## src/rtl/rc_nrzi_unstuff.sv

```systemverilog
// rtl/rc_nrzi_unstuff.sv - NRZI decoder and USB bit-unstuffer for the receive path
//
// Parameters:
//    ONES_MAX      consecutive decoded 1s after which the next bit is a stuffed bit
//    CNT_W         width of bit_count
// Ports:
//    clk           system clock
//    rst_n         asynchronous active-low reset
//    s_in          line level from the decoder (1 = J, 0 = K)
//    start_rc_nrzi pulse on the final sync K, carries no data bit
//    end_rc_nrzi   pulse marking packet end, carries no data bit
//    abort         synchronous clear, highest priority
//    out_bit       decoded, unstuffed data bit
//    out_valid     out_bit qualifier
//    pkt_end       one-cycle pulse after a normal packet end
//    bit_count     delivered bits in the current or last packet (saturating)
//    stuff_error   sticky stuffing-violation flag
module rc_nrzi_unstuff #(
   parameter int ONES_MAX = 6,
   parameter int CNT_W    = 7
) (
   input  logic             clk,
   input  logic             rst_n,
   input  logic             s_in,
   input  logic             start_rc_nrzi,
   input  logic             end_rc_nrzi,
   input  logic             abort,
   output logic             out_bit,
   output logic             out_valid,
   output logic             pkt_end,
   output logic [CNT_W-1:0] bit_count,
   output logic             stuff_error
);

   localparam int ONES_W = $clog2(ONES_MAX + 1);
   localparam logic [ONES_W-1:0] ONES_LIM = ONES_W'(ONES_MAX);
   localparam logic [CNT_W-1:0]  CNT_SAT  = '1;

   typedef enum logic [1:0] {
      IDLE  = 2'd0,
      RX    = 2'd1,
      ERROR = 2'd2
   } state_t;

   state_t            state;
   logic              prev_level;
   logic [ONES_W-1:0] ones;
   logic              d;

   // NRZI: no level change between bit cells encodes a 1
   assign d = ~(s_in ^ prev_level);

   always_ff @(posedge clk or negedge rst_n) begin
      if (!rst_n) begin
         state       <= IDLE;
         prev_level  <= 1'b0;
         ones        <= '0;
         bit_count   <= '0;
         out_bit     <= 1'b0;
         out_valid   <= 1'b0;
         pkt_end     <= 1'b0;
         stuff_error <= 1'b0;
      end else if (abort) begin
         state       <= IDLE;
         prev_level  <= 1'b0;
         ones        <= '0;
         bit_count   <= '0;
         out_bit     <= 1'b0;
         out_valid   <= 1'b0;
         pkt_end     <= 1'b0;
         stuff_error <= 1'b0;
      end else begin
         out_valid <= 1'b0;
         pkt_end   <= 1'b0;
         case (state)
            IDLE: begin
               if (start_rc_nrzi) begin
                  state      <= RX;
                  prev_level <= 1'b0;   // sync pattern ends on K
                  ones       <= '0;
                  bit_count  <= '0;
               end
            end
            RX: begin
               // start outranks end when both arrive together
               if (start_rc_nrzi) begin
                  prev_level <= 1'b0;
                  ones       <= '0;
                  bit_count  <= '0;
               end else if (end_rc_nrzi) begin
                  // an owed stuffed bit at end of packet is tolerated
                  state   <= IDLE;
                  pkt_end <= 1'b1;
               end else begin
                  prev_level <= s_in;
                  if (ones < ONES_LIM) begin
                     out_bit   <= d;
                     out_valid <= 1'b1;
                     ones      <= d ? ones + 1'b1 : '0;
                     if (bit_count != CNT_SAT)
                        bit_count <= bit_count + 1'b1;
                  end else if (!d) begin
                     // stuffed zero: swallow it silently
                     ones <= '0;
                  end else begin
                     state       <= ERROR;
                     stuff_error <= 1'b1;
                  end
               end
            end
            ERROR: begin
               stuff_error <= 1'b1;
            end
            default: begin
               state <= IDLE;
            end
         endcase
      end
   end

endmodule

```

## config.mk

```make
export PLATFORM = asap7
export DESIGN_NAME = rc_nrzi_unstuff
export DESIGN_NICKNAME = d
export VERILOG_FILES = /design/src/rtl/rc_nrzi_unstuff.sv
export SDC_FILE = /design/constraint.sdc
export NUM_CORES = 1
export LEC_CHECK = 0
export BUFFER_PORTS_ARGS = -buffer_cell BUFx2_ASAP7_75t_R
export CORE_MARGIN = 1
export CORE_UTILIZATION = 50
export CORNER = BC
export DETAILED_ROUTE_END_ITERATION = 7
export PLACE_DENSITY = 0.79
export SLEW_MARGIN = 5
export SYNTH_ARGS = -nofsm -noshare
export SYNTH_HDL_FRONTEND = slang
export SYNTH_SLANG_ARGS = --single-unit
```

## constraint.sdc

```tcl
# times in ps, capacitances in fF
create_clock -name clk -period 250 [get_ports clk]
set_input_delay 37.5 -clock clk [delete_from_list [all_inputs] [get_ports clk]]
set_output_delay 37.5 -clock clk [all_outputs]
set_load 1 [all_outputs]
```

## asap7_excerpts/config.mk

```make
# Some lines of asap7/config.mk
# The design's config.mk overrides what is set with ?=.
export DONT_USE_CELLS          = *x1p*_ASAP7* *xp*_ASAP7*
export DONT_USE_CELLS          += SDF* ICG*
export IO_PLACER_H             ?= M4
export IO_PLACER_V             ?= M5
export MIN_ROUTING_LAYER       ?= M2
export MIN_CLK_ROUTING_LAYER   ?= M4
export MAX_ROUTING_LAYER       ?= M7
```

## asap7_excerpts/tech.lef

```lef
# Some lines of asap7/lef/asap7_tech_1x_201209.lef
LAYER M1
  TYPE ROUTING ;
  DIRECTION VERTICAL ;
  PITCH 0.036 ;
  WIDTH 0.018 ;
END M1
LAYER M2
  TYPE ROUTING ;
  DIRECTION HORIZONTAL ;
  WIDTH 0.018 ;
  PITCH 0.045 0.036 ;
END M2
LAYER M3
  TYPE ROUTING ;
  DIRECTION VERTICAL ;
  PITCH 0.036 ;
  WIDTH 0.018 ;
END M3
LAYER M4
  TYPE ROUTING ;
  DIRECTION HORIZONTAL ;
  PITCH 0.048 ;
  WIDTH 0.024 ;
END M4
LAYER M5
  TYPE ROUTING ;
  DIRECTION VERTICAL ;
  PITCH 0.048 ;
  WIDTH 0.024 ;
END M5
LAYER M6
  TYPE ROUTING ;
  DIRECTION HORIZONTAL ;
  PITCH 0.064 ;
  WIDTH 0.032 ;
END M6
LAYER M7
  TYPE ROUTING ;
  DIRECTION VERTICAL ;
  PITCH 0.064 ;
  WIDTH 0.032 ;
  TYPE ROUTING ;
  DIRECTION VERTICAL ;
END M7
# Some lines of asap7/lef/asap7sc7p5t_28_R_1x_220121a.lef
SITE asap7sc7p5t
  CLASS CORE ;
  SIZE 0.054 BY 0.270 ;
END asap7sc7p5t
```

## asap7_excerpts/setRC.tcl

```tcl
# Some lines of asap7/setRC.tcl
# Resistance in kohm and capacitance in fF, per um of wire. Final timing uses extracted values instead.
set_layer_rc -layer M2 -resistance 4.62311E-02 -capacitance 1.84542E-01
set_layer_rc -layer M3 -resistance 3.63251E-02 -capacitance 1.53955E-01
set_layer_rc -layer M4 -resistance 2.03083E-02 -capacitance 1.89434E-01
set_layer_rc -layer M5 -resistance 1.93005E-02 -capacitance 1.71593E-01
set_layer_rc -layer M6 -resistance 1.18619E-02 -capacitance 1.76146E-01
set_layer_rc -layer M7 -resistance 1.25311E-02 -capacitance 1.47030E-01
set_wire_rc -signal -resistance 3.23151E-02 -capacitance 1.73323E-01
set_wire_rc -clock -resistance 5.13971E-02 -capacitance 1.44549E-01
```

## asap7_excerpts/cells.lib

```liberty
/* Parts of the Liberty data used for synthesis and timing (excerpt, values as in the source).
   Cells: for some kinds of gate, the type with the most instances after synthesis. Some cells of
   the worst setup path after synthesis are included. Some of that path's arcs have their delay
   table, with only the index points near the path's slews and loads. Of an arc's conditions, only
   those that set its delay on the path are kept. Further tables are examples, with their first few
   index points only. Units and nominal conditions, the same in each file, are given once.
   Everything else is left out. */
/* asap7/lib/NLDM/asap7sc7p5t_AO_RVT_FF_nldm_211120.lib.gz */
library (asap7sc7p5t_AO_RVT_FF_nldm_211120) {
  delay_model : table_lookup;
  capacitive_load_unit (1,ff);
  leakage_power_unit : "1pW";
  time_unit : "1ps";
  voltage_unit : "1V";
  input_threshold_pct_fall : 50;
  input_threshold_pct_rise : 50;
  nom_temperature : 0;
  nom_voltage : 0.77;
  output_threshold_pct_fall : 50;
  output_threshold_pct_rise : 50;
  slew_lower_threshold_pct_fall : 10;
  slew_lower_threshold_pct_rise : 10;
  slew_upper_threshold_pct_fall : 90;
  slew_upper_threshold_pct_rise : 90;
  operating_conditions (PVT_0P77V_0C) {
    process : 1;
    temperature : 0;
    voltage : 0.77;
  }
  lu_table_template (delay_template_7x7_x1) {
    variable_1 : input_net_transition;
    variable_2 : total_output_net_capacitance;
  }
  cell (AO21x1_ASAP7_75t_R) {
    area : 0.08748;
    leakage_power () {
      value : 82.0151;
    }
    pin (Y) {
      direction : output;
      function : "(A1 * A2) + (B)";
      max_capacitance : 46.08;
    }
    pin (A1) {
      direction : input;
      capacitance : 0.620008;
    }
    pin (A2) {
      direction : input;
      capacitance : 0.634173;
    }
    pin (B) {
      direction : input;
      capacitance : 0.634463;
    }
  }
  cell (AO21x2_ASAP7_75t_R) {
    area : 0.10206;
    pin (Y) {
      direction : output;
      function : "(A1 * A2) + (B)";
      max_capacitance : 92.16;
      timing () {
        related_pin : "B";
        timing_sense : positive_unate;
        timing_type : combinational;
        when : "(!A1 * A2)";
        cell_rise (delay_template_7x7_x1) {
          index_1 ("5, 10, 20");
          index_2 ("1.44, 2.88, 5.76");
          values ( \
            "11.8225, 14.0856, 18.1421", \
            "13.3961, 15.6574, 19.7166", \
            "15.9764, 18.2653, 22.3374" \
          );
        }
      }
    }
    pin (A1) {
      direction : input;
      capacitance : 0.619635;
    }
    pin (A2) {
      direction : input;
      capacitance : 0.635558;
    }
    pin (B) {
      direction : input;
      capacitance : 0.635811;
    }
  }
}
/* asap7/lib/NLDM/asap7sc7p5t_INVBUF_RVT_FF_nldm_220122.lib.gz */
library (asap7sc7p5t_INVBUF_RVT_FF_nldm_211120) {
  lu_table_template (delay_template_7x7_x1) {
    variable_1 : input_net_transition;
    variable_2 : total_output_net_capacitance;
  }
  cell (BUFx10_ASAP7_75t_R) {
    area : 0.20412;
    pin (Y) {
      direction : output;
      function : "A";
      max_capacitance : 368.64;
      timing () {
        related_pin : "A";
        timing_sense : positive_unate;
        timing_type : combinational;
        cell_fall (delay_template_7x7_x1) {
          index_1 ("10, 20, 40");
          index_2 ("5.76, 11.52, 23.04");
          values ( \
            "17.4576, 19.6198, 23.202", \
            "20.8897, 23.0289, 26.5795", \
            "26.5554, 28.781, 32.426" \
          );
        }
      }
    }
    pin (A) {
      direction : input;
      capacitance : 1.3354;
    }
  }
  cell (BUFx12f_ASAP7_75t_R) {
    area : 0.26244;
    pin (Y) {
      direction : output;
      function : "A";
      max_capacitance : 368.64;
      timing () {
        related_pin : "A";
        timing_sense : positive_unate;
        timing_type : combinational;
        cell_rise (delay_template_7x7_x1) {
          index_1 ("10, 20, 40");
          index_2 ("11.52, 23.04, 46.08");
          values ( \
            "15.1454, 18.3575, 24.2125", \
            "17.655, 20.8807, 26.7487", \
            "21.0962, 24.3763, 30.2871" \
          );
        }
      }
    }
    pin (A) {
      direction : input;
      capacitance : 2.60175;
    }
  }
  cell (INVx1_ASAP7_75t_R) {
    area : 0.04374;
    leakage_power () {
      value : 32.6162;
    }
    pin (Y) {
      direction : output;
      function : "!A";
      max_capacitance : 46.08;
    }
    pin (A) {
      direction : input;
      capacitance : 0.683716;
    }
  }
}
/* asap7/lib/NLDM/asap7sc7p5t_OA_RVT_FF_nldm_211120.lib.gz */
library (asap7sc7p5t_OA_RVT_FF_nldm_211120) {
  lu_table_template (delay_template_7x7_x1) {
    variable_1 : input_net_transition;
    variable_2 : total_output_net_capacitance;
  }
  cell (OA21x2_ASAP7_75t_R) {
    area : 0.10206;
    leakage_power () {
      value : 118.393;
    }
    pin (Y) {
      direction : output;
      function : "(A1 * B) + (A2 * B)";
      max_capacitance : 92.16;
    }
    pin (A1) {
      direction : input;
      capacitance : 0.618357;
    }
    pin (A2) {
      direction : input;
      capacitance : 0.64849;
    }
    pin (B) {
      direction : input;
      capacitance : 0.636321;
    }
  }
  cell (OA22x2_ASAP7_75t_R) {
    area : 0.1458;
    pin (Y) {
      direction : output;
      function : "(A1 * B1) + (A1 * B2) + (A2 * B1) + (A2 * B2)";
      max_capacitance : 92.16;
      timing () {
        related_pin : "B2";
        timing_sense : positive_unate;
        timing_type : combinational;
        when : "(A1 * !A2 * !B1)";
        cell_rise (delay_template_7x7_x1) {
          index_1 ("5, 10, 20, 40");
          index_2 ("2.88, 5.76");
          values ( \
            "18.9267, 23.3133", \
            "19.8696, 24.2356", \
            "21.7058, 26.0809", \
            "24.5737, 28.9916" \
          );
        }
      }
    }
    pin (A1) {
      direction : input;
      capacitance : 0.610814;
    }
    pin (A2) {
      direction : input;
      capacitance : 0.649591;
    }
    pin (B1) {
      direction : input;
      capacitance : 0.563203;
    }
    pin (B2) {
      direction : input;
      capacitance : 0.618206;
    }
  }
}
/* asap7/lib/NLDM/asap7sc7p5t_SIMPLE_RVT_FF_nldm_211120.lib.gz */
library (asap7sc7p5t_SIMPLE_RVT_FF_nldm_250407) {
  lu_table_template (delay_template_7x7) {
    variable_1 : input_net_transition;
    variable_2 : total_output_net_capacitance;
  }
  power_lut_template (power_template_7x7) {
    variable_1 : input_transition_time;
    variable_2 : total_output_net_capacitance;
  }
  cell (AND3x1_ASAP7_75t_R) {
    area : 0.08748;
    pin (Y) {
      direction : output;
      function : "(A * B * C)";
      max_capacitance : 46.08;
      timing () {
        related_pin : "C";
        timing_sense : positive_unate;
        timing_type : combinational;
        cell_rise (delay_template_7x7) {
          index_1 ("5, 10, 20");
          index_2 ("0.72, 1.44");
          values ( \
            "17.1344, 19.7394", \
            "17.804, 20.4043", \
            "19.0026, 21.6116" \
          );
        }
      }
    }
    pin (A) {
      direction : input;
      capacitance : 0.653322;
    }
    pin (B) {
      direction : input;
      capacitance : 0.612447;
    }
    pin (C) {
      direction : input;
      capacitance : 0.645417;
    }
  }
  cell (NOR2x1_ASAP7_75t_R) {
    area : 0.08748;
    cell_leakage_power : 45.8729;
    leakage_power () {
      value : 45.8729;
    }
    pin (Y) {
      direction : output;
      function : "(!A * !B)";
      max_capacitance : 46.08;
      timing () {
        related_pin : "A";
        timing_sense : negative_unate;
        timing_type : combinational;
        cell_rise (delay_template_7x7) {
          index_1 ("5, 10");
          index_2 ("1.44, 2.88, 5.76");
          values ( \
            "8.7756, 12.5136, 19.903", \
            "10.0696, 13.8263, 21.2394" \
          );
        }
      }
      internal_power () {
        related_pin : "B";
        rise_power (power_template_7x7) {
          index_1 ("5, 10, 20");
          index_2 ("0.72, 1.44, 2.88");
          values ( \
            "0.582777, 0.596245, 0.607077", \
            "0.567803, 0.578972, 0.593691", \
            "0.565157, 0.570824, 0.580211" \
          );
        }
      }
    }
    pin (A) {
      direction : input;
      capacitance : 1.08944;
    }
    pin (B) {
      direction : input;
      capacitance : 1.10419;
    }
  }
}
/* asap7/lib/NLDM/asap7sc7p5t_SEQ_RVT_FF_nldm_220123.lib */
library (asap7sc7p5t_SEQ_RVT_FF_nldm_220123) {
  lu_table_template (delay_template_7x7) {
    variable_1 : input_net_transition;
    variable_2 : total_output_net_capacitance;
  }
  power_lut_template (passive_power_template_7x1) {
    variable_1 : input_transition_time;
  }
  cell (DFFASRHQNx1_ASAP7_75t_R) {
    area : 0.37908;
    leakage_power () {
      value : 190.671;
    }
    pin (QN) {
      direction : output;
      function : "IQN";
      max_capacitance : 46.08;
      timing () {
        related_pin : "CLK";
        timing_sense : non_unate;
        timing_type : rising_edge;
        cell_fall (delay_template_7x7) {
          index_1 ("5, 10, 20");
          index_2 ("0.72, 1.44");
          values ( \
            "36.5224, 40.4407", \
            "38.0546, 41.9779", \
            "40.8568, 44.7739" \
          );
        }
      }
    }
    pin (CLK) {
      direction : input;
      capacitance : 0.503152;
      internal_power () {
        when : "(!D * !RESETN * !SETN * !QN)";
        rise_power (passive_power_template_7x1) {
          index_1 ("5, 10");
          values ( \
            "0.3345, 0.32966" \
          );
        }
      }
    }
    pin (D) {
      direction : input;
      capacitance : 0.623429;
    }
    pin (RESETN) {
      direction : input;
      capacitance : 0.802909;
    }
    pin (SETN) {
      direction : input;
      capacitance : 1.16446;
    }
    ff (IQN,IQNN) {
      clear : "!SETN";
      clocked_on : "CLK";
      next_state : "!D";
      preset : "!RESETN";
    }
  }
}
```

Word-level counts from Yosys, hierarchy flattened:

Cells that the tools add are included.

* add/subtract/negate cells: 2
* magnitude comparators: 1
* equal/unequal tests: 17
* muxes and demuxes: 47
* bitwise logic cells: 2
* reductions and logical operators: 11

Operator list (count)
* 7-bit two-way mux: 6
* 1-bit two-way mux: 23
* 3-bit two-way mux: 7
* 4-bit inequality test (second input constant): 5
* 3-bit inequality test (second input constant): 5
* 5-bit AND reduction: 3
* 7-bit one-hot mux with 2 select lines: 1
* 2-bit two-way mux: 6
* 4-bit AND reduction: 2
* 7-bit by 1-bit adder with 7-bit output (second input constant): 1
* 7-bit inequality test (second input constant): 1
* 2-bit one-hot mux with 3 select lines: 1
* 3-bit one-hot mux with 2 select lines: 1
* 3-bit nonzero test: 2
* 5-bit inequality test (second input constant): 1
* 2-bit by 1-bit inequality test with 1-bit output (second input constant): 2
* 1-bit one-hot mux with 2 select lines: 2
* 2-bit nonzero test: 2
* 3-bit by 1-bit adder with 3-bit output (second input constant): 1
* 3-bit < comparator (second input constant): 1
* 3-bit AND reduction: 1
* 2-bit by 1-bit equality test with 1-bit output (second input constant): 1
* 2-bit equality test (second input constant): 1
* 2-bit logical NOT: 1
* other kinds (3): 3

* flip-flop bits (word level): 17
* bits of input ports: 6
* output and inout port bits: 11

Logic depth before layout (Yosys ltp):

* depth after elaboration: 7
* depth in mapped cells: 6
* gate-level depth less buffers: 4

Worst setup path before layout:

Ideal clock, no wire load.

* kind: register -> register
* from: register state[0]
* to: register prev_level
* setup time: 14.7 ps
* data arrival time: 143.7 ps
* slack: 91.6 ps
* cell stages (with the launch flop): 7
* buffers on the path: 2
* clock period less this slack: 158.4 ps
* cell sequence: DFFASRHQNx1 BUFx10 NOR2x1 OA22x2 BUFx12f AND3x1 AO21x2

* cells in the longest elaborated chain, start to end: 3
* elaborated cells between the ends (all ways): 8
* classes of those cells: eq/ne: 3; mux: 2; reduce/logical: 3

Ends and longest elaborated chain
* start, declared: RTL line 45 `state_t state;`
* start signal, assigned: RTL line 55 `state <= IDLE;`
* start signal, assigned: RTL line 64 `state <= IDLE;`
* start signal, assigned: RTL line 78 `state <= RX;`
* 2-bit by 1-bit equality test with 1-bit output / 2-bit logical NOT (equally long branches): RTL line 75 `case (state)`
* 4-bit inequality test (no line) (tied with other cells)
* 3-bit AND reduction (no line) / 1-bit two-way mux (equally long branches)
* end signal, assigned: RTL line 95 `prev_level <= s_in;`
* end, declared: RTL line 46 `logic prev_level;`

Parallel ways exist; a longest one is shown, timed or not.
A chain may end at the register's enable or synchronous reset.

Final worst setup path:

* from: register state[0]
* to: register bit_count[0]

* cells in the longest elaborated chain, start to end: 3
* elaborated cells between the ends (all ways): 10
* classes of those cells: eq/ne: 5; mux: 2; reduce/logical: 3

Ends and longest elaborated chain
* 2-bit by 1-bit equality test with 1-bit output / 2-bit logical NOT (equally long branches): RTL line 75
* 4-bit inequality test (no line) (tied with other cells)
* 5-bit AND reduction (no line) / 7-bit two-way mux (equally long branches)
* end signal, assigned: RTL line 101 `bit_count <= bit_count + 1'b1;`
* end, declared: RTL line 31 `output logic [CNT_W-1:0] bit_count,`

Parallel ways exist; a longest one is shown, timed or not.

Use of the excerpt's cells after synthesis:

Instances and area
* DFFASRHQNx1: count 17, total area 6.444 um2
* INVx1: count 15, total area 0.656 um2
* NOR2x1: count 8, total area 0.700 um2
* AO21x1: count 6, total area 0.525 um2
* OA21x2: count 5, total area 0.510 um2
* AND3x1: count 3, total area 0.262 um2
* BUFx12f: count 1, total area 0.262 um2
* BUFx10: count 1, total area 0.204 um2
* OA22x2: count 1, total area 0.146 um2
* AO21x2: count 1, total area 0.102 um2
* types not in the excerpt (19): count 50, total area 5.526 um2
* all cells: count 108, total area 15.338 um2

Slew, load and delay along the worst setup path after synthesis:

Ideal clock, no wire load.

* kind: register -> register
* clock arrival at the launching flip-flop: 0.0 ps

Arc by arc
* DFFASRHQNx1: timing arc CLK -> QN, edges rise -> fall, input slew 0.0 ps, fanout 1, load capacitance 1.34 fF, arc delay 38.3 ps, output arrival 38.3 ps
* BUFx10: timing arc A -> Y, edges fall -> fall, input slew 18.4 ps, fanout 7, load capacitance 6.18 fF, arc delay 20.5 ps, output arrival 58.8 ps
* NOR2x1: timing arc A -> Y, edges fall -> rise, input slew 8.5 ps, fanout 3, load capacitance 2.49 fF, arc delay 12.4 ps, output arrival 71.2 ps
* OA22x2: timing arc B2 -> Y, edges rise -> rise, input slew 17.8 ps, fanout 6, load capacitance 5.48 fF, arc delay 25.3 ps, output arrival 96.5 ps
* BUFx12f: timing arc A -> Y, edges rise -> rise, input slew 20.6 ps, fanout 10, load capacitance 11.63 fF, arc delay 17.8 ps, output arrival 114.3 ps
* AND3x1: timing arc C -> Y, edges rise -> rise, input slew 10.8 ps, fanout 1, load capacitance 0.63 fF, arc delay 17.6 ps, output arrival 131.9 ps
* AO21x2: timing arc B -> Y, edges rise -> rise, input slew 9.1 ps, fanout 1, load capacitance 0.62 fF, arc delay 11.8 ps, output arrival 143.7 ps

* data arrival time: 143.7 ps
* required time: 235.3 ps
* slack: 91.6 ps

==> reports/metrics.cfg <==
[worst_setup_path]
rr_startpoint = state[0]
crit_path_end_kind = register
slowest_delay_ps = 63
slowest_stage = DFFASRHQNx1
critical_path_class = register to register
worstPathBufferInverterCount = 0
reg2reg_to = bit_count[0]
r2r_cells = 4
crit_arrival_ps = 214
required_ps = 271
worstSetupStartpointType = register
path_max_fanout = 15
cp_top_family = compound AO/OA/AOI/OAI gates
rrSetupSlack_ps = 57
worstPathCellList = NOR2x1, OA22x2, OA211x2, AOI21x1

[layout]
drive_gt1_share_pct = 30.7
final_common_cell = BUFx2
final_cells = 180
seqCellArea_um2 = 6.44
utilization_pct = 60.2
syn_to_final_growth_pct = 16.7
multi_input_area_um2 = 7.38
nets = 147
layout_common_cells = BUFx2 (20), DFFASRHQNx1 (17), TIEHIx1 (17), INVx1 (15), NOR2x1 (8)
stdcell_area_um2 = 17.9
fillerInstances = 166
antenna_cells = 0

[synth]
synthSimpleGateAreaFrac_pct = 25.6
synthAdderAreaFrac_pct = 0
synth_compound_area_share_pct = 21.5
synth_comb_area_leader = simple AND/OR/NAND/NOR gates
synthCells = 108
syn_area_um2 = 15.3
yosysWarnings = 1
yosys.area_share.xor_xnor_pct = 1.05
ys_ff_latch = 17
seq_area_frac_synth_pct = 42.0
syn_area_per_cell_um2 = 0.142
synthDistinctLibCells = 29

[timing]
slew_violations = 0
skew_ps = 2.38
tns_ps = 0
finalSetupViolCount = 0
fin_hold_ws_ps = 8.26
max_freq_ghz = 5.18
worstMarginPinSlew_ps = 58.3
relSlewSlack_pct = 81.8
hold_viol_final = 0
fin_crit_ps = 193
rsz0062_at_grt = false
finalCritPeriodShare_pct = 77.2

[clock_tree]
clock-root-buffer = BUFx2
cts.path.max_buffers = 2
cts_inserted_buffers = 3
cts_tree = built
cts_resized = 0
post_cts.repair.setup_buffers = 0
clkLatencyLatePin_ps = 33
cts-hold-fix-buffers = 0
htree_levels = 1
path_clk_slew_ps = 21
cts.sinks = 17

[die]
ioPinCount = 17
die_area_um2 = 56.8
core_area_um2 = 29.7
die_y_um = 7.54
die_w_um = 7.54
rows = 20
initial_core_util_pct = 51.6

[detailed_routing]
drc = 0
vias_per_cell = 6.18
routed_wl_um = 274
wl_per_cell_um = 1.52
drtIter0Drc = 59
dr.pass1.iters = 2
vias = 1113
ant_nets = 0

[grt]
grt_pass1_wl_um = 457
grt_max_degree = 18
grt-ovfl-total = 0
grt.total_usage_pct = 6.30
grt_pass1_vias = 1011

[place]
port_buffers = 16
post-place-cells = 176
place_hpwl_um = 210
postPlaceCellArea_um2 = 17.6
gp_congestion = 0.464

[power_and_ir_drop]
powerDensity_nw_per_um2 = 9360
peakVddDrop_v = 0.00460
p_leak_nw = 8.06

[outcome]
status = complete, no violations

[flow_run]
maxCapViolCount = 0

[worst_hold_path]
worstHoldPathType = primary input to async pin

routing by layer:
metal,routed length (um),vias to the layer above,global-route usage [%]
M1,-,422,-
M2,102,611,13.1
M3,139,67,12.7
M4,21,13,2.01
M5,11,0,3.08
M6,0,0,0
M7,0,-,0
power by group:
group	switching [W]	total (W)	leakage, nW	internal, W
Clock	0.0000324	0.0000538	0.174	0.0000214
Combinational	0.0000232	0.0000418	6.17	0.0000186
Sequential	0.00000668	0.0000719	1.72	0.0000653
Total	0.0000623	0.000168	8.06	0.000105
cell families after synthesis:
family                 count (synthesis)
XOR/XNOR                               1
AND/OR/NAND/NOR                       40
buffers and inverters                 20
other                                  1
AO/OA/AOI/OAI                         29
flip-flops                            17
synthesized netlist by cell type (all sizes together):
cell type | n | area (um2)
OR3 | 5 | 0.437
OAI22 | 3 | 0.437
TIEHI | 1 | 0.0437
NOR3 | 1 | 0.160
BUF | 4 | 0.758
AOI22 | 2 | 0.292
NAND2 | 4 | 0.350
DFFASRHQN | 17 | 6.44
AO21 | 7 | 0.627
OAI21 | 4 | 0.467
OR2 | 6 | 0.612
OA21 | 5 | 0.510
NOR2 | 8 | 0.700
AND2 | 1 | 0.0875
OA22 | 1 | 0.146
OR4 | 4 | 0.408
AOI21 | 4 | 0.467
AND3 | 3 | 0.262
XNOR2 | 1 | 0.160
INV | 16 | 0.714
OA211 | 3 | 0.350
OR5 | 2 | 0.233
AND4 | 6 | 0.671
worst max path at each step:
stage / startpoint / to / slack [ps] / cells past startpoint
floorplan: state[0] / prev_level / 92 / 6
global placement: state[0] / bit_count[0] / 64 / 4
detailed placement: state[0] / bit_count[0] / 61 / 4
CTS: state[0] / bit_count[0] / 58 / 4
global route: state[0] / bit_count[0] / 53 / 4
finish: state[0] / bit_count[0] / 57 / 4
sequential cells by signal (all words and copies together), names as in the netlist:
register	cells
ones	3
out_valid	1
stuff_error	1
bit_count	7
out_bit	1
prev_level	1
state	2
pkt_end	1
layout make-up:
type / instances / share of cell area (%)
multi-input cells: 70 / 41.2
flip-flops and latches: 17 / 36.0
repair buffers: 16 / 6.51
well taps: 40 / 6.51
tie cells: 17 / 4.15
inverters: 16 / 3.99
clock buffers: 4 / 1.63
stage by stage:
step,setup WS (ps),power (W)
floorplan,91.6,0.000109
global placement,64.3,0.000115
detailed placement,61.0,0.000115
CTS,58.4,0.000169
global route,52.9,0.000175
finish,57.0,0.000168
(Power assumes the default switching activity.)
